## src/rtl/usb_tx_encoder.sv

```systemverilog
`default_nettype none
// ============================================================================
//  Module   : usb_tx_encoder
//  Purpose  : Transmit-side USB full-speed line encoder. Accepts packet bytes
//             over a valid/ready handshake, serializes them LSB first, applies
//             bit stuffing and NRZI encoding, drives D+/D- and terminates every
//             packet with an EOP (two bit periods of SE0, then one of J).
//  Ports    : clk, rst          - clock, synchronous active-high reset
//             tx_data_i[7:0]    - packet byte, sent LSB first
//             tx_valid_i        - tx_data_i / tx_last_i valid
//             tx_last_i         - tx_data_i is the final byte of the packet
//             tx_ready_o        - byte holding register empty
//             d_plus_o/d_minus_o- registered USB line outputs
//             tx_busy_o         - first accepted byte through end of EOP J bit
//             tx_done_o         - one-cycle pulse on the final clk of EOP
//             tx_err_o          - one-cycle pulse on holding-register underrun
//  Config   : USB_TX_SYNC_EN    - when defined, a SYNC byte (0x80) is sent
//                                 ahead of the first accepted byte of a packet
//  Revision : 1.0 - initial release
// ============================================================================
module usb_tx_encoder #(
    parameter int CLKS_PER_BIT = 4
) (
    input  logic       clk,
    input  logic       rst,
    input  logic [7:0] tx_data_i,
    input  logic       tx_valid_i,
    input  logic       tx_last_i,
    output logic       tx_ready_o,
    output logic       d_plus_o,
    output logic       d_minus_o,
    output logic       tx_busy_o,
    output logic       tx_done_o,
    output logic       tx_err_o
);

    localparam int TW = $clog2(CLKS_PER_BIT);
    localparam logic [TW-1:0] TMAX  = TW'(CLKS_PER_BIT - 1);
    localparam logic [TW-1:0] TLAST = TW'(CLKS_PER_BIT - 2);

    // State names describe what is currently on the line, except LOAD,
    // which is the one-clock gap between taking a byte and its first bit.
    localparam logic [2:0] ST_IDLE  = 3'd0;
    localparam logic [2:0] ST_LOAD  = 3'd1;
    localparam logic [2:0] ST_DATA  = 3'd2;
    localparam logic [2:0] ST_STUFF = 3'd3;
    localparam logic [2:0] ST_SE0   = 3'd4;
    localparam logic [2:0] ST_EOPJ  = 3'd5;

    logic [2:0]    state_q,     state_d;
    logic [TW-1:0] timer_q,     timer_d;
    logic [7:0]    hold_q,      hold_d;
    logic          hold_last_q, hold_last_d;
    logic          hold_full_q, hold_full_d;
    logic [7:0]    shift_q,     shift_d;
    logic          last_q,      last_d;
    logic [2:0]    idx_q,       idx_d;
    logic [2:0]    ones_q,      ones_d;
    logic          level_q,     level_d;   // 1 = J, 0 = K
    logic          dp_q,        dp_d;
    logic          dm_q,        dm_d;
    logic          busy_q,      busy_d;
    logic          done_q,      done_d;
    logic          err_q,       err_d;

    logic          w_tick;
    logic          w_accept;
    logic          w_emit;
    logic          w_bit;
    logic [2:0]    w_idx_nxt;

    assign w_tick    = (timer_q == TMAX);
    assign w_accept  = tx_valid_i & ~hold_full_q;
    assign w_idx_nxt = idx_q + 3'd1;

    always_comb begin
        state_d     = state_q;
        timer_d     = (state_q == ST_IDLE) ? '0 : (w_tick ? '0 : timer_q + 1'b1);
        hold_d      = hold_q;
        hold_last_d = hold_last_q;
        hold_full_d = hold_full_q;
        shift_d     = shift_q;
        last_d      = last_q;
        idx_d       = idx_q;
        ones_d      = ones_q;
        level_d     = level_q;
        dp_d        = dp_q;
        dm_d        = dm_q;
        done_d      = 1'b0;
        err_d       = 1'b0;
        w_emit      = 1'b0;
        w_bit       = 1'b0;

        if (w_accept) begin
            hold_d      = tx_data_i;
            hold_last_d = tx_last_i;
            hold_full_d = 1'b1;
        end

        case (state_q)
            ST_IDLE: begin
                if (hold_full_q) begin
                    state_d = ST_LOAD;
                    // Preset the timer so the first bit lands on the next edge.
                    timer_d = TMAX;
`ifdef USB_TX_SYNC_EN
                    // SYNC goes out as an ordinary non-final byte; the held
                    // byte follows through the normal byte-boundary reload.
                    shift_d = 8'h80;
                    last_d  = 1'b0;
`else
                    shift_d     = hold_q;
                    last_d      = hold_last_q;
                    hold_full_d = 1'b0;
`endif
                end
            end
            ST_LOAD: begin
                if (w_tick) begin
                    state_d = ST_DATA;
                    idx_d   = 3'd0;
                    w_emit  = 1'b1;
                    w_bit   = shift_q[0];
                end
            end
            ST_DATA, ST_STUFF: begin
                if (w_tick) begin
                    if (ones_q == 3'd6) begin
                        // Six ones just went out: insert the stuffed zero.
                        state_d = ST_STUFF;
                        w_emit  = 1'b1;
                        w_bit   = 1'b0;
                    end else if (idx_q != 3'd7) begin
                        state_d = ST_DATA;
                        idx_d   = w_idx_nxt;
                        w_emit  = 1'b1;
                        w_bit   = shift_q[w_idx_nxt];
                    end else if (last_q) begin
                        state_d = ST_SE0;
                        idx_d   = 3'd0;
                        dp_d    = 1'b0;
                        dm_d    = 1'b0;
                    end else if (hold_full_q) begin
                        // Back-to-back reload: bit 0 of the next byte follows
                        // bit 7 with no gap.
                        state_d     = ST_DATA;
                        shift_d     = hold_q;
                        last_d      = hold_last_q;
                        hold_full_d = 1'b0;
                        idx_d       = 3'd0;
                        w_emit      = 1'b1;
                        w_bit       = hold_q[0];
                    end else begin
                        // Underrun: flag it and close the packet cleanly.
                        err_d   = 1'b1;
                        state_d = ST_SE0;
                        idx_d   = 3'd0;
                        dp_d    = 1'b0;
                        dm_d    = 1'b0;
                    end
                end
            end
            ST_SE0: begin
                if (w_tick) begin
                    if (idx_q == 3'd0) begin
                        idx_d = 3'd1;
                    end else begin
                        state_d = ST_EOPJ;
                        dp_d    = 1'b1;
                        dm_d    = 1'b0;
                        level_d = 1'b1;
                        ones_d  = 3'd0;
                    end
                end
            end
            ST_EOPJ: begin
                // Registered pulse lands on the last clk of the J bit.
                done_d = (timer_q == TLAST);
                if (w_tick) begin
                    state_d = ST_IDLE;
                end
            end
            default: begin
                state_d = ST_IDLE;
            end
        endcase

        // NRZI: a 0 toggles the line level, a 1 holds it.
        if (w_emit) begin
            if (w_bit) begin
                ones_d = ones_q + 3'd1;
            end else begin
                ones_d  = 3'd0;
                level_d = ~level_q;
            end
            dp_d = w_bit ? level_q : ~level_q;
            dm_d = w_bit ? ~level_q : level_q;
        end

        busy_d = hold_full_d | (state_d != ST_IDLE);
    end

    always_ff @(posedge clk) begin
        if (rst) begin
            state_q     <= ST_IDLE;
            timer_q     <= '0;
            hold_q      <= 8'h00;
            hold_last_q <= 1'b0;
            hold_full_q <= 1'b0;
            shift_q     <= 8'h00;
            last_q      <= 1'b0;
            idx_q       <= 3'd0;
            ones_q      <= 3'd0;
            level_q     <= 1'b1;
            dp_q        <= 1'b1;
            dm_q        <= 1'b0;
            busy_q      <= 1'b0;
            done_q      <= 1'b0;
            err_q       <= 1'b0;
        end else begin
            state_q     <= state_d;
            timer_q     <= timer_d;
            hold_q      <= hold_d;
            hold_last_q <= hold_last_d;
            hold_full_q <= hold_full_d;
            shift_q     <= shift_d;
            last_q      <= last_d;
            idx_q       <= idx_d;
            ones_q      <= ones_d;
            level_q     <= level_d;
            dp_q        <= dp_d;
            dm_q        <= dm_d;
            busy_q      <= busy_d;
            done_q      <= done_d;
            err_q       <= err_d;
        end
    end

    assign tx_ready_o = ~hold_full_q;
    assign d_plus_o   = dp_q;
    assign d_minus_o  = dm_q;
    assign tx_busy_o  = busy_q;
    assign tx_done_o  = done_q;
    assign tx_err_o   = err_q;

endmodule
`default_nettype wire
```

## config.mk

```make
export PLATFORM = asap7
export DESIGN_NAME = usb_tx_encoder
export DESIGN_NICKNAME = d
export VERILOG_FILES = /design/src/rtl/usb_tx_encoder.sv
export SDC_FILE = /design/constraint.sdc
export NUM_CORES = 1
export LEC_CHECK = 0
export BUFFER_PORTS_ARGS = -buffer_cell BUFx4_ASAP7_75t_R
export CORE_MARGIN = 2.5
export CORE_UTILIZATION = 30
export CORNER = WC
export DETAILED_ROUTE_END_ITERATION = 8
export SETUP_SLACK_MARGIN = 10.0
export SLEW_MARGIN = 0
export SYNTH_ARGS = -nofsm -noshare
export SYNTH_HDL_FRONTEND = slang
export SYNTH_SLANG_ARGS = --single-unit
```

## constraint.sdc

```tcl
# times in ps, capacitances in fF
create_clock -name clk -period 500 [get_ports clk]
set_clock_uncertainty 5 [all_clocks]
set_input_delay 75 -clock clk [delete_from_list [all_inputs] [get_ports clk]]
set_output_delay 75 -clock clk [all_outputs]
set_load 0.5 [all_outputs]
```

-- Word level (Yosys, flattened, before mapping)
Cells that the tools add are included.
- add/sub/neg operators: 3
- multiply operators: 0
- div/mod/pow operators: 0
- $lt $le $gt $ge: 1
- eq/ne operators: 24
- shift operators: 0
- muxes and demuxes: 84
- bitwise operators: 7
- reductions and logical operators: 16
- operator list (kind ; count):
    3-bit two-way mux ; 21
    1-bit two-way mux ; 44
    8-bit two-way mux ; 5
    2-bit != test, second input constant ; 9
    3-bit != test, second input constant ; 6
    8-bit one-hot mux with 2 select lines ; 1
    3-bit one-hot mux with 5 select lines ; 1
    1-bit one-hot mux with 2 select lines ; 6
    5-bit AND reduction ; 2
    3-bit == test, second input constant ; 3
    3-bit one-hot mux with 3 select lines ; 1
    3-bit nonzero test ; 3
    2-bit two-way mux ; 4
    7-bit AND reduction ; 1
    3-bit by 1-bit adder with 3-bit output, second input constant ; 2
    3-bit by 2-bit == test with 1-bit output, second input constant ; 2
    3-bit logical NOT ; 2
    6-bit AND reduction ; 1
    2-bit nonzero test ; 3
    6-bit OR reduction ; 1
    1-bit NOT ; 5
    2-bit == test, second input constant ; 2
    3-bit by 4-bit < comparator with 1-bit output, second input constant ; 1
    4-bit != test, second input constant ; 1
    other kinds (7) ; 8
- flip-flop bits (word level): 36
- latch bits: 0
- RAM bits: 0
- memory bits (read-only): 0
- logic and storage cells: 150
- memories kept: 0

-- Depth between registers and ports, before layout
Gate-level depths: netlist (run 1).
- word-level depth: 10
- depth in mapped cells: 10
- depth with buffers taken out: 6

-- Worst setup path before layout (run 1)
Ideal clock, no wire load.
- path kind: register to register
- start: reg ones_q[0]
- end: reg shift_q[5]
- arrival: 460.5 ps
- data required time: 468.2 ps
- setup slack: 7.7 ps
- cell stages (with the launch flop): 11
- path buffers: 4
- period minus slack after synthesis: 492.3 ps
- path through: DFFHQNx1 -> INVx2 -> OR3x1 -> BUFx6f -> AO32x1 -> OA211x2 -> BUFx6f -> BUFx12f -> NAND2x1 -> OA211x2 -> BUFx6f
- cells in the longest elaborated chain, start to end: 3
- ends and longest elaborated chain (what ; RTL line ; text):
    start, declared ; 58 ; logic [2:0] ones_q, ones_d;
    start signal, assigned ; 229 ; ones_q <= ones_d;
    3-bit == test ; 128 ; if (ones_q == 3'd6) begin
    2-bit != test (no source line) ; n/a ;
    5-bit AND reduction (no source line) ; n/a ;
    end signal, assigned ; 226 ; shift_q <= shift_d;
    end, declared ; 55 ; logic [7:0] shift_q, shift_d;
No other way between the ends.
A chain may end at the register's enable or synchronous reset.

-- Final worst setup path (run 1)
- start: reg state_q[1]
- end: reg dm_q (netlist: d_minus_o)
- cells in the longest elaborated chain, start to end: 5
- elaborated cells between the ends (all ways): 18
- classes of those cells: eq/ne: 10; mux: 5; reduce/logical: 3
- ends and longest elaborated chain (what ; RTL line ; text):
    start, declared ; 50 ; logic [2:0] state_q, state_d;
    start signal, assigned ; 221 ; state_q <= state_d;
    3-bit by 2-bit == test with 1-bit output ; 100 ; case (state_q)
    2-bit OR reduction ; 100 ;
    1-bit one-hot mux with 2 select lines ; 100 ;
    4-bit != test (no source line) (tied with other cells) ; n/a ;
    7-bit AND reduction (no source line) / 1-bit two-way mux (equally long branches) ; n/a ;
    end signal, assigned ; 232 ; dm_q <= dm_d;
    end, declared ; 61 ; logic dm_q, dm_d;
Parallel ways exist; a longest one is shown, timed or not.

==> out/metrics.cfg, run 1 <==
[clock_network]
clkTransAtPathRegs_ps=58
cts_tree=built
clock_latency_ps=81
root_buffer=BUFx2
numClockSinks=36
cts_buffers=5
htreeDepth=2
cts.path.max_buffers=2

[place]
placement.io_buffers=17
gp_congestion=0.537
place_hpwl_um=405
place_area_um2=32.5

[finish]
final-seq-area_um2=10.5
final_nets=273
multiInputGateArea_um2=15.6
diodes=0
fill_cells=453
design_area_um2=33.4
area_growth_pct=8.16
final_common_cell=DFFHQNx1
mostFrequentLayoutCells=DFFHQNx1 (35), INVx1 (32), NAND2x1 (27), OA211x2 (26)
layout-drive-gt1-share=0.374

[critical_path]
critPathArrivalTime_ps=538
cp-start-kind=flop
ff2ff_path_depth=6
worstPathRequired_ps=574
cpMostUsedCell=OA211x2
cp_cell_sequence=NAND2x1 -> AND2x2 -> OA211x2 -> OA211x2 -> AO221x1 -> OA211x2
critPathSlowestCell=DFFHQNx1
endpoint_kind=flop
path_class=reg -> reg
critPathMaxStageDelay_ps=120
path_max_fanout=13

[floorplan]
die_y_um=15.2
initial_core_util=0.315
coreArea_um2=98.2
row_count=36
fp.dieArea_um2=230
ios=18
fp.dieW_um=15.2

[yosys]
postSynthAreaPerCell_um2=0.121
yosysWarnings=1
synth_compound_area_frac=0.250
yosys.area_share.simple=0.250
synth_area_um2=30.9
postSynthCellCount=255
synth_cell_type_count=31
syn_nets=267
synth-adder-area-share=0
ys_seq_elements=36
ys_seq_area_frac=0.340
synth-xor-area-share=0.00519
synth_comb_area_leader=simple AND/OR/NAND/NOR gates

[timing]
finalSetupTns_ps=0
fmax_ghz=2.16
tightestPinTransition_ps=239
slew_violations=0
slew_headroom=0.254
grt_setup_unrepaired=no
setup_viol=0
whs_ps=21.0
layout_min_cycle_time_ps=464
fin_crit_sh=0.928
hold_viol=0

[pwr]
powerDensity_nw_per_um2=4400
power_uw=147
p_leak_uw=0.428
peakVddDrop_mv=1.12

[global_route]
grt-ovfl-total=0
grt_pass1_vias=1816
grt_pass1_wl_um=868
grt_max_degree=21
grt_use_total=0.0285

[flow_run]
maxCapViolCount=0

[drt]
finalWirelength_um=542
drc=0
first_iter_violations=64
vias_per_cell=6.24
route.vias.total=2084
ant_nets=0
first_pass_iters=4
wl_per_cell_um=1.62

[min_path]
min_path_cells=2
hold_class=in -> reg

[status]
status=completed

-- metrics by stage --
step	std cells	util	setup slack (ps)
after detailed placement	326	0.332	40.1
after floorplan	255	-	12.2
after CTS	334	0.340	28.7
after global routing	334	0.341	22.8
final	334	0.341	36.1
after global placement	326	0.332	42.9
-- registers in the layout, summed over array words and instances (netlist names) --
register and count:
d_minus_o 1, d_plus_o 1, hold_full_q 1, hold_last_q 1
hold_q 8, idx_q 3, last_q 1, level_q 1
ones_q 3, shift_q 8, state_q 3, timer_q 2
tx_busy_o 1, tx_done_o 1, tx_err_o 1
-- cell families after synthesis --
family,after synthesis
AOI/OAI and AO/OA,67
xor gates and xnor gates,1
buffers and inverters,65
DFF,36
and+or+nand+nor,86
-- where the power goes --
group / internal, uW / switching (uW) / total (uW)
combinational: 13.1 / 11.4 / 24.7
sequential: 72.6 / 3.18 / 75.9
clock: 22.3 / 24.2 / 46.4
total: 108 / 38.7 / 147
-- cell usage after synthesis --
| cell type | n | area (um2) |
|---|---|---|
| BUFx3 | 3 | 0.262 |
| BUFx2 | 17 | 1.24 |
| AND5x1 | 1 | 0.117 |
| AOI211x1 | 3 | 0.525 |
| DFFHQNx1 | 36 | 10.5 |
| XNOR2x2 | 1 | 0.160 |
| AOI21x1 | 1 | 0.117 |
| AND4x2 | 1 | 0.117 |
| AO21x1 | 17 | 1.49 |
| AND2x2 | 12 | 1.05 |
| OA31x2 | 1 | 0.219 |
| BUFx6f | 10 | 1.46 |
| BUFx12f | 1 | 0.262 |
| OR2x2 | 5 | 0.437 |
| INVx1 | 32 | 1.40 |
| AO31x2 | 1 | 0.233 |
| AO32x1 | 2 | 0.233 |
| AO221x1 | 3 | 0.437 |
| OA211x2 | 26 | 3.03 |
| INVx2 | 1 | 0.0583 |
| AND4x1 | 2 | 0.204 |
| OR4x1 | 4 | 0.408 |
| OR3x1 | 10 | 0.875 |
| NAND2x1 | 27 | 2.36 |
| AO33x2 | 2 | 0.292 |
| NOR3x1 | 1 | 0.160 |
| NOR2x1 | 9 | 0.787 |
| OAI21x1 | 3 | 0.350 |
| OA21x2 | 8 | 0.816 |
| AND3x1 | 14 | 1.22 |
| INVx4 | 1 | 0.0875 |
-- area by class of cell --
class / instances / share of cell area
well taps: 72 / 0.0628
multi-input cells: 154 / 0.468
flip-flops and latches: 36 / 0.314
clock buffers: 7 / 0.0231
clock inverters: 1 / 0.00305
repair buffers: 30 / 0.0824
inverters: 34 / 0.0462
-- layer usage --
metal,GRT usage,up-vias,routed length [um]
M7,0,-,0
M4,0.0132,11,41
M3,0.0475,73,230
M1,-,867,-
M5,0.00714,0,13
M6,0,0,0
M2,0.0719,1133,257
-- final timing paths --
check               to  slack (ps)         from
min             last_q          21          rst
max          d_minus_o          36   state_q[1]
min reg2reg     last_q          98  hold_last_q
max reg2reg  d_minus_o          36   state_q[1]
-- worst max-delay path, delay by kind of cell, from the launching register on --
| kind | cells | cell delay, ps |
|---|---|---|
| flip-flops | 1 | 120 |
| AO/OA/AOI/OAI | 4 | 244 |
| AND/OR/NAND/NOR | 2 | 93 |
-- what timing repair did --
item                       in CTS  in global routing
setup endpoints to repair       0                  2
gates resized for setup         0                  1
hold buffers                    0                  0
setup buffers                   0                  0
Power figures use the tool's default switching activity.
==> run 2, diff against run 1 <==
ABC_AREA = 1   (was default)
SLEW_MARGIN = 40   (was 0)
clock period = 496 ps   (was 500 ps; I/O delays follow)
==> out/metrics.cfg, run 2 <==
[floorplan]
row_count=38  ; +5.6%
fp.dieW_um=15.5  ; +2.1%
coreArea_um2=107  ; +8.9%
initial_core_util=0.308  ; -0.00731
die_y_um=15.5  ; +2.1%
fp.dieArea_um2=239  ; +4.3%
ios=18  ; unchanged

[drt]
first_iter_violations=46  ; -28%
route.vias.total=2095  ; +0.53%
finalWirelength_um=526  ; -3.0%
wl_per_cell_um=1.47  ; -9.7%
first_pass_iters=4  ; unchanged
drc=0  ; unchanged
ant_nets=0  ; unchanged
vias_per_cell=5.84  ; -6.5%

[timing]
fin_crit_sh=0.922  ; -0.00556
hold_viol=0  ; unchanged
slew_headroom=0.592  ; +0.338
setup_viol=0  ; unchanged
slew_violations=0  ; unchanged
grt_setup_unrepaired=no
fmax_ghz=2.19  ; +1.4%
tightestPinTransition_ps=131  ; -108 ps
layout_min_cycle_time_ps=457  ; -6.47 ps
finalSetupTns_ps=0  ; unchanged

[yosys]
postSynthAreaPerCell_um2=0.118  ; -2.4%
syn_nets=290  ; +8.6%
synth_top_cell_by_area=DFFHQNx1
synth_area_um2=32.9  ; +6.4%
synth_commonest_cells=INVx1 (46), NAND2x1 (38), DFFHQNx1 (36), BUFx2 (21), OA211x2 (21)
synth_top_area_frac=0.319  ; -0.0205
ys_seq_area_frac=0.319  ; -0.0205
async_flop_share=0  ; unchanged
postSynthCellCount=278  ; +9.0%
synth_area_leaders=DFFHQNx1 (32%), NAND2x1 (10%), OA211x2 (7.4%)
synth_cell_type_count=32  ; +3.2%
synth_ff_type=DFFHQNx1
yosysWarnings=1  ; unchanged
ys_seq_elements=36  ; unchanged
synth.most_common_cell=INVx1

[critical_path]
endpoint=tx_busy_o
path_class=reg -> reg
reg2reg_to=tx_busy_o
ff2ff_setup_slack_ps=39  ; +2 ps
worstPathRequired_ps=545  ; -28 ps
r2r_start=state_q[2]
ff2ff_path_depth=8  ; +2
cp-startpoint=state_q[2]
endpoint_kind=flop
cp-start-kind=flop
path_max_fanout=17  ; +4
critPathArrivalTime_ps=507  ; -31 ps

[clock_network]
clkTransAtPathRegs_ps=52  ; -6 ps
cts_tree=built
cts.path.max_buffers=2  ; unchanged
numClockSinks=36  ; unchanged
htreeDepth=2  ; unchanged
root_buffer=BUFx2
clock_latency_ps=78  ; -3 ps
cts_buffers=5  ; unchanged

[finish]
diodes=0  ; unchanged
fill_cells=517  ; +14%
mostFrequentLayoutCells=INVx1 (46), NAND2x1 (38), DFFHQNx1 (36), OA211x2 (21), NOR2x1 (20)
final_nets=295  ; +8.1%
top_regs=hold_q: 8 flops, shift_q: 8 flops
design_area_um2=35.7  ; +6.8%
layout-drive-gt1-share=0.290  ; -0.0843
final_common_cell=INVx1
final-seq-area_um2=10.5  ; -0.14%
area_growth_pct=8.56
multiInputGateArea_um2=17.6  ; +13%

[global_route]
grt_pass1_wl_um=896  ; +3.2%
grt_max_degree=22  ; +4.8%
grt_use_total=0.0276  ; -0.000864
grt_pass1_vias=1955  ; +7.7%
grt-ovfl-total=0  ; unchanged

[place]
place_hpwl_um=419  ; +3.6%
gp_congestion=0.562  ; +4.6%
placement.io_buffers=17  ; unchanged
place_area_um2=35.0  ; +7.4%

[pwr]
powerDensity_nw_per_um2=4400  ; about the same
p_leak_uw=0.436  ; +1.9%
peakVddDrop_mv=1.27  ; +14%

[min_path]
hold_class=in -> reg

[status]
status=completed

[flow_run]
maxCapViolCount=0  ; unchanged

[run 2: metal layers]
metal	wire length [um]	share of wire	global-route usage	up-vias
M5	22	0.042	0.0112	2
M6	0	0	0	0
M4	38	0.072	0.0108	15
M2	229	0.44	0.0646	1113
M3	234	0.44	0.0487	80
M7	0	0	0	-
M1	-	-	-	885
[run 2: stage by stage]
stage	setup slack [ps]	power, uW	cells	hold slack, ps	utilization
2_1_floorplan	49.3	125	278	79.8	-
3_3_place_gp	43.9	124	351	96.3	0.327
3_5_place_dp	37.4	125	351	97.8	0.327
4_1_cts	28.6	159	358	32.4	0.333
5_1_grt	11.3	164	359	28.4	0.334
6_report	38.5	157	359	36.3	0.334
[run 2: kinds of logic after synthesis]
group	count (synthesis)	share of synthesized area
buf+inv	76	0.145
xor+xnor	4	0.0195
compound gates	61	0.203
simple gates	101	0.313
flops	36	0.319
[run 2: repair_timing]
item	4_1_cts	5_1_grt
endpoints found under the setup margin	0	1
hold buffers	0	0
setup buffers	0	1
resized for setup	0	0
[run 2: worst max-delay path: stages, from the launching register on]
cell and delay [ps]:
DFFHQNx1 119, INVx4 29, NOR2x2 36, INVx6 31, NOR2x2 28, AO21x2 49, NAND3x2 64, NAND3x1 37
NAND3x1 31
[run 2: worst min path at each step]
stage | from | to | slack [ps] | depth (start not counted)
after floorplan | rst | level_q | 80 | 2
after global placement | timer_q[0] | tx_done_o | 96 | 1
after detailed placement | timer_q[0] | tx_done_o | 98 | 1
after CTS | rst | last_q | 32 | 3
after global routing | rst | last_q | 28 | 3
final | rst | last_q | 36 | 3
[run 2: layout make-up]
class,instances,area share
flip-flops and latches,36,0.294
well taps,76,0.0621
multi-input cells,166,0.494
repair buffers,26,0.0715
inverters,48,0.0621
clock buffers,7,0.0167
[run 2: power breakdown]
group	internal (uW)	switching, uW	total [uW]
clock	13.8	21.6	35.4
sequential	77.3	6.43	83.8
combinational	18.3	19.2	37.8
==> run 3, diff against run 2 <==
SETUP_SLACK_MARGIN = 50.0   (was 10.0)
==> out/metrics.cfg, run 3 (synthesis results as in run 2) <==
[flow_run]
maxCapViolCount=0  ; unchanged

[critical_path]
worstPathRequired_ps=556  ; +10 ps
endpoint_kind=flop
cp-start-kind=flop
critPathArrivalTime_ps=487  ; -20 ps
path_class=reg -> reg
path_max_fanout=9  ; -8

[drt]
route.vias.total=2138  ; +2.1%
first_pass_iters=2  ; -2
first_iter_violations=25  ; -46%
finalWirelength_um=564  ; +7.2%
drc=0  ; unchanged
vias_per_cell=5.78  ; -0.98%
ant_nets=0  ; unchanged
wl_per_cell_um=1.52  ; +4.0%

[timing]
finalSetupTns_ps=0  ; unchanged
layout_min_cycle_time_ps=427  ; -30.3 ps
fin_crit_sh=0.861  ; -0.0610
hold_viol=0  ; unchanged
slew_headroom=0.632  ; +0.0406
fmax_ghz=2.34  ; +7.1%
setup_viol=0  ; unchanged
fin_ws_ps=68.8  ; +30.3 ps
grt_setup_unrepaired=yes
slew_violations=0  ; unchanged
tightestPinTransition_ps=118  ; -13.0 ps

[finish]
post-route-util=0.350  ; +0.0158
top_regs=hold_q: 8 flops, shift_q: 8 flops
final_common_cell=INVx1
diodes=0  ; unchanged
mostFrequentLayoutCells=INVx1 (42), NAND2x1 (38), DFFHQNx1 (35), OA211x2 (21), NOR2x1 (19)
area_growth_pct=13.7
final_nets=305  ; +3.4%
layout-drive-gt1-share=0.344  ; +0.0538

[floorplan]
coreArea_um2=107  ; unchanged
fp.dieW_um=15.5  ; unchanged
die_y_um=15.5  ; unchanged
ios=18  ; unchanged
initial_core_util=0.308  ; unchanged
row_count=38  ; unchanged
fp.dieArea_um2=239  ; unchanged

[status]
status=completed

[global_route]
grt_pass1_vias=1967  ; +0.61%
grt_pass1_wl_um=914  ; +2.0%
grt_max_degree=26  ; +18%
grt_use_total=0.0287  ; +0.00110
grt-ovfl-total=0  ; unchanged

[min_path]
hold_class=in -> reg

[clock_network]
clkTransAtPathRegs_ps=58  ; +6 ps
cts_buffers=5  ; unchanged
cts.path.max_buffers=2  ; unchanged
htreeDepth=2  ; unchanged
cts_tree=built
numClockSinks=36  ; unchanged
root_buffer=BUFx2
clock_latency_ps=83  ; +6 ps

[place]
place_ws_ps=8.01  ; -29.4 ps
gp_congestion=0.539  ; -4.1%
place_hpwl_um=414  ; -1.3%
placement.io_buffers=17  ; unchanged

[pwr]
p_leak_uw=0.477  ; +9.3%
peakVddDrop_mv=1.68  ; +32%
powerDensity_nw_per_um2=4840  ; +10%

[run 3: worst max-delay path, cell delays in order (launching register included)]
cell and delay (ps):
DFFHQNx2 110, BUFx4f 49, OA21x2 49, NOR2x1 25
OAI21x1 23, NAND3x1 30, AOI21x1 30, NOR2x1 28
AO21x1 31, AND2x2 28
[run 3: final timing paths]
kind | from | endpoint | slack (ps) | depth (start not counted)
setup / recovery | idx_q[0] | ones_q[1] | 69 | 9
setup reg to reg | idx_q[0] | ones_q[1] | 69 | 9
hold / removal | rst | last_q | 30 | 3
hold reg to reg | d_plus_o | d_plus_o | 98 | 2
[run 3: layout make-up]
cell class,count,area (um2)
sequential,36,10.5
inverter,48,2.27
tap,76,2.22
clock buffer,7,1.01
clock inverter,1,0.0729
multi-input combinational,166,17.8
timing repair buffer,36,3.48
fill,505,69.5
[run 3: per-stage QoR]
| step | instances | instance area [um2] | power (uW) | hold slack (ps) |
|---|---|---|---|---|
| floorplan | 278 | 32.9 | 125 | 79.8 |
| global placement | 350 | 34.8 | 125 | 97.4 |
| detailed placement | 350 | 34.8 | 125 | 97.8 |
| CTS | 363 | 36.4 | 180 | 29.2 |
| global route | 370 | 37.4 | 187 | 26.2 |
| finish | 370 | 37.4 | 181 | 30.2 |
[run 3: per-layer routing]
layer | GRT usage | wire length (um) | vias to the layer above
M1 | - | - | 905
M4 | 0.0117 | 42 | 17
M5 | 0.0124 | 20 | 0
M2 | 0.0645 | 238 | 1151
M6 | 0 | 0 | 0
M7 | 0 | 0 | -
M3 | 0.0521 | 262 | 65
[run 3: where the power goes]
group	leakage [uW]	switching, uW	total [uW]	internal [uW]
sequential	0.0989	6.51	84.0	77.4
combinational	0.358	19.9	40.3	20.0
clock	0.0199	25.5	56.8	31.2
total	0.477	52.0	181	129
[run 3: what timing repair did]
| item | in CTS | in global routing |
|---|---|---|
| hold buffers | 0 | 0 |
| setup endpoints to repair | 13 | 14 |
| setup buffers | 5 | 7 |
| pin swaps | 0 | 4 |
| gates cloned | 0 | 0 |
| gates resized for setup | 2 | 10 |
